## src/rtl/led_fill_drain_gen.sv

```systemverilog
// rtl/led_fill_drain_gen.sv - LED fill/drain pattern generator with modes, prescaler and event pulses (optional LED_FILL_HOLD_EN adds a dwell at full)
module led_fill_drain_gen #(
    parameter int WIDTH      = 8,
    parameter int DIV_W      = 24,
    parameter int HOLD_TICKS = 4
) (
    input  logic             CLK,
    input  logic             RST,
    input  logic             EN,
    input  logic [1:0]       MODE,
    input  logic [DIV_W-1:0] DIV,
    output logic [WIDTH-1:0] Q,
    output logic             FULL_PULSE,
    output logic             EMPTY_PULSE
);

    localparam int H = WIDTH / 2;
    localparam logic [H-1:0] HALF_ONE = H'(1);
    localparam logic [H-1:0] HALF_TOP = HALF_ONE << (H - 1);

    typedef enum logic [1:0] {
        S_IDLE,
        S_FILL,
        S_HOLD,
        S_DRAIN
    } state_t;

    state_t           state;
    logic [1:0]       mode_r;
    logic [DIV_W-1:0] cnt;
    logic             tick;
    logic [WIDTH-1:0] fill_q;
    logic [WIDTH-1:0] drain_q;
    logic [H-1:0]     lo;
    logic [H-1:0]     hi;

`ifdef LED_FILL_HOLD_EN
    localparam int HW = (HOLD_TICKS > 1) ? $clog2(HOLD_TICKS) : 1;
    logic [HW-1:0] hold_cnt;
`endif

    // DIV is compared live so lowering it below cnt ticks on the next cycle
    assign tick = (cnt >= DIV);

    // Next fill and drain patterns for the latched mode
    always_comb begin
        lo      = Q[H-1:0];
        hi      = Q[WIDTH-1:H];
        fill_q  = {Q[WIDTH-2:0], 1'b1};
        drain_q = Q << 1;
        case (mode_r)
            2'b01: begin
                fill_q  = {1'b1, Q[WIDTH-1:1]};
                drain_q = Q >> 1;
            end
            2'b10: begin
                drain_q = Q >> 1;
            end
            2'b11: begin
                fill_q  = {(hi << 1) | HALF_ONE, (lo >> 1) | HALF_TOP};
                drain_q = {hi << 1, lo >> 1};
            end
            default: ;
        endcase
    end

    // Sequencer: prescaler, state machine, LED register and event pulses
    always_ff @(posedge CLK) begin
        if (!RST) begin
            state       <= S_IDLE;
            mode_r      <= 2'b00;
            cnt         <= '0;
            Q           <= '0;
            FULL_PULSE  <= 1'b0;
            EMPTY_PULSE <= 1'b0;
`ifdef LED_FILL_HOLD_EN
            hold_cnt    <= '0;
`endif
        end else begin
            FULL_PULSE  <= 1'b0;
            EMPTY_PULSE <= 1'b0;
            if (!EN) begin
                state <= S_IDLE;
                cnt   <= '0;
                Q     <= '0;
`ifdef LED_FILL_HOLD_EN
                hold_cnt <= '0;
`endif
            end else begin
                case (state)
                    S_IDLE: begin
                        cnt    <= '0;
                        Q      <= '0;
                        mode_r <= MODE;
                        state  <= S_FILL;
                    end
                    S_FILL: begin
                        cnt <= tick ? '0 : cnt + 1'b1;
                        if (tick) begin
                            Q <= fill_q;
                            if (&fill_q) begin
                                FULL_PULSE <= 1'b1;
`ifdef LED_FILL_HOLD_EN
                                hold_cnt   <= '0;
                                state      <= S_HOLD;
`else
                                state      <= S_DRAIN;
`endif
                            end
                        end
                    end
`ifdef LED_FILL_HOLD_EN
                    S_HOLD: begin
                        cnt <= tick ? '0 : cnt + 1'b1;
                        if (tick) begin
                            if (hold_cnt == HW'(HOLD_TICKS - 1)) begin
                                // last dwell tick doubles as the first drain step
                                Q <= drain_q;
                                if (drain_q == '0) begin
                                    EMPTY_PULSE <= 1'b1;
                                    mode_r      <= MODE;
                                    state       <= S_FILL;
                                end else begin
                                    state <= S_DRAIN;
                                end
                            end else begin
                                hold_cnt <= hold_cnt + 1'b1;
                            end
                        end
                    end
`endif
                    S_DRAIN: begin
                        cnt <= tick ? '0 : cnt + 1'b1;
                        if (tick) begin
                            Q <= drain_q;
                            if (drain_q == '0) begin
                                EMPTY_PULSE <= 1'b1;
                                mode_r      <= MODE;
                                state       <= S_FILL;
                            end
                        end
                    end
                    default: begin
                        state <= S_IDLE;
                        cnt   <= '0;
                        Q     <= '0;
                    end
                endcase
            end
        end
    end

endmodule
```

## config.mk

```make
export PLATFORM = ihp-sg13g2
export DESIGN_NAME = led_fill_drain_gen
export DESIGN_NICKNAME = d
export VERILOG_FILES = /design/src/rtl/led_fill_drain_gen.sv
export SDC_FILE = /design/constraint.sdc
export NUM_CORES = 1
export LEC_CHECK = 0
export ABC_AREA = 0
export BUFFER_PORTS_ARGS = -buffer_cell sg13g2_buf_4
export CORE_AREA = 25 25 112 115
export CTS_CLUSTER_SIZE = 5
export DETAILED_ROUTE_END_ITERATION = 8
export DIE_AREA = 0 0 137 140
export GPL_ROUTABILITY_DRIVEN = 0
export GPL_TIMING_DRIVEN = 0
export PLACE_DENSITY = 0.82
export SYNTH_ARGS = -nofsm -noshare
export SYNTH_HDL_FRONTEND = slang
export SYNTH_SLANG_ARGS = --single-unit
```

## constraint.sdc

```tcl
create_clock -name CLK -period 4.5 [get_ports CLK]
set_input_delay 0.9 -clock CLK [delete_from_list [all_inputs] [get_ports CLK]]
set_output_delay 0.9 -clock CLK [all_outputs]
set_load 0.005 [all_outputs]
```

==> qor_table.md, run 1 <==
| Group | Item | This run |
|:---|:---|:---|
| sta | Share of the clock period used by the worst path after layout | 59.1% |
| grt | Largest net degree at the start of global routing | 9 |
| setup path | Type of origin of the critical path | input port |
| drt | Via total after detailed routing | 2315 |
| pwr | Max VDD drop | 1610 µV |
| synth | Predominant post-synthesis flop cell | sg13g2_dfrbpq_1 |
| setup path | Classification of the worst setup path | input port to flop |
| layout | Number of diodes added for antenna fixing | 0 |
| drt | Total wirelength of the detailed-routed design | 8.72 mm |
| setup path | CP endpoint kind | flop |
| die | Num rows | 23 |
| pwr | Internal power contribution | 0.563 mW |
| sta | Worst hold-check slack | 342 ps |
| setup path | Levels on crit path | 14 |
| placement | Total cell area at the placement stage | 5540 µm² |
| outcome | Status | completed |
| die | Placeable core region | 7510 µm² |
| setup path | Cell chain of the critical path | buf_4 -> xor2_1 -> nor4_1 -> nand3_1 -> a221oi_1 -> o21ai_1 -> nand3_1 -> buf_8 -> buf_1 -> or2_1 -> buf_2 -> buf_8 -> buf_1 -> nor2_1 |
| pwr | Proportion of power drawn by flip-flops and latches | 68.6% |
| clocking | Clock Tree Buf Depth | 2 |
| die | Height of the die | 140 µm |
| setup path | Top Family by Delay on Critical Path | buffers and inverters |
| setup path | Critical Path Fanout Max | 8 |
| setup path | Buf/Inv on CP | 6 |
| sta | Final setup fails | 0 |
| synth | Post-Syn Area per Cell | 14.8 µm² |
| setup path | WP data required | 4610 ps |
| hold path | Hold Path Cell Cnt | 1 |
| clocking | TritonCTS clock tree | done |
| hold path | Min-Delay Path Class | flop to flop |
| drt | Final ANT Viol Nets | 0 |
| pwr | PD cells | 118 nW/µm² |
| clocking | Root buf cell | sg13g2_buf_4 |
| setup path | Data arrival time at the worst-slack endpoint | 2770 ps |
| grt | Combined global-route utilization of all metal layers | 6.67% |
| layout | Most frequent cells in the layout | 48 x sg13g2_buf_4, 41 x sg13g2_nor2_1, 38 x sg13g2_dfrbpq_1, 38 x sg13g2_tiehi |
| sta | Total negative slack for setup checks | 0 ps |
| sta | Min Tclk post-route | 2660 ps |
| clocking | Clock edge transition at the registers on the reported setup and hold paths | 40 ps |
| clocking | Inserted Clock Buffers | 9 |
| sta | Unrepaired setup endpoints after global routing | false |
| sta | Worst slew margin | 90.6% |
| drt | Count of unresolved DRC violations after routing | 0 |
| layout | Final core utilization | 75.6% |
| die | Initial core utilization | 61.7% |
| sta | Count of final hold-check violations | 0 |
| layout | Final std cell area, no fill | 5680 µm² |
| drt | Detail-routed via count per cell | 5.65 |
| grt | Via count of the first global-routing pass | 2433 |
| grt | Aggregate global routing overflow | 0 |
| layout | Synthesis-to-finish area growth | 22.5% |
| setup path | Worst-path cell with the longest stage delay | sg13g2_nor4_1 |
| setup path | R2R Setup Slk | 2330 ps |
| job | MaxCap Viol Count | 0 |
| synth | Share of cell area taken by muxes after synthesis | 6.26% |
| pwr | Net switching power | 0.108 mW |
| clocking | Clock Latency Late Sink | 230 ps |
| pwr | Leak pwr | 140 nW |
| sta | Actual slew at the worst max-slew pin | 235 ps |
| clocking | Post-CTS setup buffers | 0 |
| setup path | Stage delay of the slowest cell on the critical path | 210 ps |
| setup path | Register-to-Register Path Depth | 13 |
| clocking | Clock sink total | 38 |
| sta | Max-fanout violation count | 0 |
| drt | DR iter-0 viols | 163 |
| pwr | Combinational group share of total power | 8.6% |
| drt | Length of the first detailed-routing pass in iterations | 4 |
| placement | Detail Placement HPWL | 7.00 mm |
| grt | Antenna violations before repair | 0 |
| clocking | Count of hold buffers inserted by post-cts repair | 0 |
| synth | Combinational family with the most area after synthesis | simple AND/OR/NAND/NOR gates |
| synth | Fraction of synthesized cell area in xor and xnor cells | 8.77% |
| die | Die span in x | 137 µm |
| synth | Cell count after synthesis | 313 |
| synth | Post-Syn Area | 4640 µm² |
| synth | Basic-gate share of the synthesized area counting and, or, nand and nor cells | 29.5% |
| clocking | PostCTS Resize Cnt | 0 |
| synth | Post-synthesis sequential area ratio | 40.2% |
| synth | Register bit count reported by yosys | 38 |
| pwr | Switching share of total power | 16.1% |
| drt | Routed wirelength normalized by instance count | 21.3 µm |
| sta | Highest attainable clock frequency | 376 MHz |
| die | Total number of tap cells | 0 |
| synth | Number of warnings printed during yosys synthesis | 1 |
| layout | Leading cell type in the layout, fill and taps excluded | sg13g2_buf_4 |
| placement | Port Buffer Count | 38 |
| synth | Number of distinct library cell variants in the gate-level netlist after synthesis | 31 |
| sta | Clock Skews | 6.21 ps |
| grt | Global-route wire length before repair | 14.9 mm |
| die | Area enclosed by the die boundary | 19200 µm² |
| sta | Max-slew violations | 0 |
| layout | Final-stage net count | 439 |
| placement | Post-placement setup slack | 1580 ps |
| synth | Post-synthesis compound-gate area fraction | 10.3% |
| layout | Fraction of layout instances using a drive strength above 1 | 14.1% |
| sta | Fin worst setup slack | 1840 ps |
| pwr | Clock network fraction of total power | 22.9% |
| clocking | Number of H-tree levels | 3 |
| die | Ports placed on the boundary | 39 |
-- layer usage --
layer | vias up | wire length [µm] | global-route usage (%)
Metal1 | 1246 | - | -
Metal4 | 0 | 370 | 0.119
Metal3 | 72 | 3550 | 9.35
Metal5 | - | 0 | 0
Metal2 | 997 | 4790 | 18.4
-- kinds of logic (layout without fill, tap and decap cells) --
| group | count (synthesis) | in the layout |
|---|---|---|
| muxes | 16 | 16 |
| buffers and inverters | 27 | 87 |
| AOI/OAI and AO/OA | 47 | 47 |
| and+or+nand+nor | 156 | 156 |
| DFF | 38 | 38 |
| other | 1 | 38 |
| xor gates and xnor gates | 28 | 28 |
-- cell usage after synthesis, types with 3 or more instances --
cell type	number	area share, %
sg13g2_a221oi_1	6	1.9
sg13g2_xor2_1	15	4.7
sg13g2_nand2_1	22	3.4
sg13g2_nor3_1	8	1.6
sg13g2_buf_8	3	1.5
sg13g2_nor2b_1	22	4.3
sg13g2_o21ai_1	20	3.9
sg13g2_nor4_1	5	1.2
sg13g2_a21o_1	3	0.82
sg13g2_inv_1	17	2.0
sg13g2_nand4_1	7	1.6
sg13g2_dfrbpq_1	38	40
sg13g2_buf_1	5	0.78
sg13g2_a22oi_1	5	1.2
sg13g2_nand3_1	10	2.0
sg13g2_xnor2_1	13	4.1
sg13g2_a21oi_1	13	2.5
sg13g2_mux2_1	16	6.3
sg13g2_and2_1	14	2.7
sg13g2_nor2_1	41	6.4
sg13g2_nand2b_1	17	3.3
-- final timing paths --
path | startpoint | endpoint
setup reg to reg | cnt[19] | cnt[22]
hold reg to reg | cnt[0] | cnt[0]
hold / removal | cnt[0] | cnt[0]
setup / recovery | DIV[22] | cnt[22]
-- cell type report --
class	instances	area, µm²
Buffer	10	131
Clock buffer	9	131
Clock inverter	2	10.9
Fill cell	373	1830
Inverter	17	92.5
Multi-Input combinational cell	247	2540
Sequential cell	38	1860
Tie cell	38	276
Timing Repair Buffer	49	631
-- power groups by stage --
stage	registers (mW)	clock network [mW]	logic [mW]
final	0.460	0.154	0.0574
after floorplan	0.465	0	0.0327
after detailed placement	0.466	0	0.0561
after CTS	0.460	0.158	0.0564
after global routing	0.460	0.170	0.0633
after global placement	0.465	0	0.0529
-- state kept, by name (all words and copies together), names as in the netlist --
signal       cells
state            2
Q                8
EMPTY_PULSE      1
cnt             24
FULL_PULSE       1
mode_r           2
-- worst reg2reg max path, stage delays in order (launching register included) --
cell	delay, ps
sg13g2_dfrbpq_1	240
sg13g2_xor2_1	120
sg13g2_nor3_1	180
sg13g2_nand3_1	180
sg13g2_a221oi_1	190
sg13g2_o21ai_1	130
sg13g2_nand3_1	90
sg13g2_buf_8	90
sg13g2_buf_1	210
sg13g2_or2_1	130
sg13g2_buf_2	130
sg13g2_buf_8	100
sg13g2_buf_1	180
sg13g2_nor2_1	80
-- metrics by stage --
| stage | std cells | power [mW] |
|---|---|---|
| final | 410 | 0.671 |
| after floorplan | 350 | 0.498 |
| after global placement | 388 | 0.518 |
| after global routing | 410 | 0.693 |
| after detailed placement | 399 | 0.522 |
| after CTS | 410 | 0.674 |
(Power assumes the default switching activity.)
==> inputs of run 2 (changes only) <==
--- a/config.mk
+++ b/config.mk
@@ -7,13 +7,13 @@
 export LEC_CHECK = 0
 export ABC_AREA = 0
 export BUFFER_PORTS_ARGS = -buffer_cell sg13g2_buf_4
-export CORE_AREA = 25 25 112 115
+export CORE_AREA = 25 25 116 119
 export CTS_CLUSTER_SIZE = 5
 export DETAILED_ROUTE_END_ITERATION = 8
-export DIE_AREA = 0 0 137 140
+export DIE_AREA = 0 0 141 144
 export GPL_ROUTABILITY_DRIVEN = 0
 export GPL_TIMING_DRIVEN = 0
-export PLACE_DENSITY = 0.82
+export PLACE_DENSITY = 0.76
 export SYNTH_ARGS = -nofsm -noshare
 export SYNTH_HDL_FRONTEND = slang
 export SYNTH_SLANG_ARGS = --single-unit
==> constraint.sdc (replaced) <==
create_clock -name CLK -period 2.51 [get_ports CLK]
set_input_delay 0.502 -clock CLK [delete_from_list [all_inputs] [get_ports CLK]]
set_output_delay 0.502 -clock CLK [all_outputs]
set_load 0.005 [all_outputs]
==> run 2 against run 1 <==
  * Sequential share of layout area is 0.052 points lower
  * Non-clock buffer count grew 1
  * Register-to-register slack worse by 1900 ps
  * Critical path depth is the same
  * First-iteration DRC count decreased by 21%
  * Flip-flop and latch count unchanged
  * Clock skew down 1.2 ps
  * Setup slack got worse by 1500 ps
  * Worst hold slack lost 13 ps
  * Clock power up 79%
==> qor_table.md, run 2 (same netlist as run 1, synthesis figures left out) <==
| Group | Item | This run | vs previous |
|:---|:---|:---|:---|
| outcome | Status | completed | unchanged |
| die | Area enclosed by the die boundary | 20300 µm² | was 19200 µm² |
| layout | Count of filler cells inserted in the layout | 418 | was 373 |
| sta | Total negative slack for setup checks | 0 ps | unchanged |
| setup path | Stage delay of the slowest cell on the critical path | 220 ps | was 210 ps |
| layout | Registers with the most flip-flops | cnt (24), Q (8) | unchanged |
| drt | Via total after detailed routing | 2263 | was 2315 |
| sta | Clock Skews | 5.04 ps | was 6.21 ps |
| grt | Largest net degree at the start of global routing | 9 | unchanged |
| drt | Detail-routed via count per cell | 5.51 | was 5.65 |
| clocking | Count of hold buffers inserted by post-cts repair | 0 | unchanged |
| setup path | Type of origin of the critical path | input port | unchanged |
| grt | Antenna violations before repair | 0 | unchanged |
| sta | Share of the clock period used by the worst path after layout | 88.4% |  |
| setup path | Classification of the worst setup path | input port to flop | unchanged |
| placement | Post-placement setup slack | -19.8 ps | was 1580 ps |
| setup path | Worst R2R Start | cnt[22] | was cnt[19] |
| clocking | TritonCTS clock tree | done | unchanged |
| pwr | Max VDD drop | 2210 µV | was 1610 µV |
| sta | Final setup fails | 0 | unchanged |
| die | Initial core utilization | 56.6% | was 61.7% |
| hold path | Hold Path Cell Cnt | 1 | unchanged |
| sta | Unrepaired setup endpoints after global routing | false | unchanged |
| hold path | HP Start | cnt[0] | unchanged |
| setup path | Buf/Inv on CP | 6 | unchanged |
| clocking | Number of H-tree levels | 3 | unchanged |
| setup path | Register-to-Register Path Depth | 13 | unchanged |
| placement | Total cell area at the placement stage | 5540 µm² | unchanged |
| sta | Worst slew margin | 91.0% | was 90.6% |
| grt | Via count of the first global-routing pass | 2297 | was 2433 |
| die | Total number of tap cells | 0 | unchanged |
| sta | Highest attainable clock frequency | 451 MHz |  |
| die | Placeable core region | 8190 µm² | was 7510 µm² |
| layout | Number of diodes added for antenna fixing | 0 | unchanged |
| die | Die span in x | 141 µm | was 137 µm |
| layout | Final std cell area, no fill | 5690 µm² | was 5680 µm² |
| drt | Length of the first detailed-routing pass in iterations | 5 | was 4 |
| sta | Max-slew violations | 0 | unchanged |
| setup path | Capture instance of the worst register-to-register path | cnt[6] | was cnt[22] |
| grt | Aggregate global routing overflow | 0 | unchanged |
| hold path | Worst Hold Path EP | cnt[0] | unchanged |
| placement | Detail Placement HPWL | 6.73 mm | was 7.00 mm |
| layout | Fraction of layout instances using a drive strength above 1 | 14.4% | was 14.1% |
| sta | Actual slew at the worst max-slew pin | 227 ps | was 235 ps |
| sta | Count of final hold-check violations | 0 | unchanged |
| drt | Count of unresolved DRC violations after routing | 0 | unchanged |
| layout | Number of flip-flops under the largest register name | 24 | unchanged |
| setup path | WP data required | 2620 ps | was 4610 ps |
| setup path | R2R Setup Slk | 390 ps | was 2330 ps |
| hold path | Min-Delay Path Class | flop to flop | unchanged |
| layout | Most frequent cells in the layout | 48 x sg13g2_buf_4, 41 x sg13g2_nor2_1, 38 x sg13g2_dfrbpq_1, 38 x sg13g2_tiehi | unchanged |
| sta | Max-fanout violation count | 0 | unchanged |
| die | Num rows | 24 | was 23 |
| layout | Largest reg by FF count | cnt | unchanged |
| clocking | Root buf cell | sg13g2_buf_4 | unchanged |
| die | Height of the die | 144 µm | was 140 µm |
| drt | Total wirelength of the detailed-routed design | 8.47 mm | was 8.72 mm |
| die | Ports placed on the boundary | 39 | unchanged |
| clocking | Inserted Clock Buffers | 9 | unchanged |
| setup path | Top Family by Delay on Critical Path | buffers and inverters | unchanged |
| layout | Leading cell type in the layout, fill and taps excluded | sg13g2_buf_4 | unchanged |
| job | MaxCap Viol Count | 0 | unchanged |
| sta | Fin worst setup slack | 292 ps | was 1840 ps |
| clocking | Clock sink total | 38 | unchanged |
| clocking | Clock edge transition at the registers on the reported setup and hold paths | 40 ps | about the same |
| setup path | Cell chain of the critical path | buf_4 -> xor2_1 -> nor4_1 -> nand3_1 -> a221oi_1 -> o21ai_1 -> nand3_1 -> buf_8 -> buf_1 -> or2_1 -> buf_2 -> buf_8 -> buf_1 -> nor2_1 | unchanged |
| setup path | Data arrival time at the worst-slack endpoint | 2330 ps | was 2770 ps |
| sta | Min Tclk post-route | 2220 ps |  |
| pwr | Overall power consumption | 1.20 mW | was 0.671 mW |
| placement | Port Buffer Count | 38 | unchanged |
| setup path | CP endpoint kind | flop | unchanged |
| clocking | Clock Latency Late Sink | 230 ps | about the same |
| layout | Final-stage net count | 440 | was 439 |
| pwr | PD cells | 211 nW/µm² | was 118 nW/µm² |
| layout | Synthesis-to-finish area growth | 22.7% | was 22.5% |
| grt | Global-route wire length before repair | 13.9 mm | was 14.9 mm |
| setup path | Critical Path Fanout Max | 8 | unchanged |
| grt | Combined global-route utilization of all metal layers | 6.01% | was 6.67% |
| setup path | Worst-path cell with the longest stage delay | sg13g2_nor4_1 | unchanged |
| drt | DR iter-0 viols | 128 | was 163 |
| clocking | Clock Tree Buf Depth | 2 | unchanged |
| drt | Routed wirelength normalized by instance count | 20.6 µm | was 21.3 µm |
| drt | Final ANT Viol Nets | 0 | unchanged |
| pwr | Leak pwr | 183 nW | was 140 nW |
## run 2: cell type report
| type | instances | area (µm²) | area share, % |
|---|---|---|---|
| Multi-Input combinational cell | 247 | 2540 | 44.7 |
| Sequential cell | 38 | 1860 | 32.7 |
| Timing Repair Buffer | 50 | 640 | 11.3 |
| Tie cell | 38 | 276 | 4.85 |
| Clock buffer | 9 | 131 | 2.30 |
| Buffer | 10 | 131 | 2.30 |
| Inverter | 17 | 92.5 | 1.63 |
| Clock inverter | 2 | 10.9 | 0.191 |
## run 2: worst reg2reg max path, stage by stage (launching register included)
cell and delay [ps]:
sg13g2_dfrbpq_1 210, sg13g2_xor2_1 120, sg13g2_nor4_1 220, sg13g2_nand3_1 170, sg13g2_a221oi_1 190, sg13g2_o21ai_1 130
sg13g2_nand3_1 90, sg13g2_buf_8 80, sg13g2_buf_1 200, sg13g2_or2_1 130, sg13g2_buf_2 130, sg13g2_buf_8 100
sg13g2_buf_1 150, sg13g2_nor2_1 70
## run 2: per-stage QoR
stage                     instances  hold slack [ps]  util (%)
after floorplan                 350              290         -
after global placement          388              317      66.6
after detailed placement        399              323      67.6
after CTS                       410              335      69.3
after global routing            411              354      69.5
final                           411              330      69.5
## run 2: where the power goes
| part | internal (mW) | switching (mW) |
|---|---|---|
| sequential | 0.822 | 0.00258 |
| combinational | 0.0539 | 0.0471 |
| clock | 0.134 | 0.142 |
## run 2: repair_timing
action,CTS,global route
setup buffers,0,1
setup endpoints to repair,0,8
endpoints found under the hold margin,0,0
gates resized for setup,0,1
## run 2: worst max-delay path by stage
stage	to	depth (start not counted)	startpoint	slack, ps
after floorplan	cnt[22]	11	DIV[22]	770
after global placement	cnt[17]	12	DIV[22]	400
after detailed placement	cnt[22]	14	DIV[22]	-20
after CTS	cnt[22]	14	DIV[22]	220
after global routing	cnt[10]	14	DIV[22]	20
final	cnt[6]	14	DIV[22]	290
## run 2: metal layers
| metal | GRT usage, % | routed length [µm] | up-vias |
|---|---|---|---|
| Metal4 | 0 | 172 | 0 |
| Metal3 | 9.13 | 3550 | 37 |
| Metal5 | 0 | 0 | - |
| Metal1 | - | - | 1244 |
| Metal2 | 15.5 | 4750 | 982 |
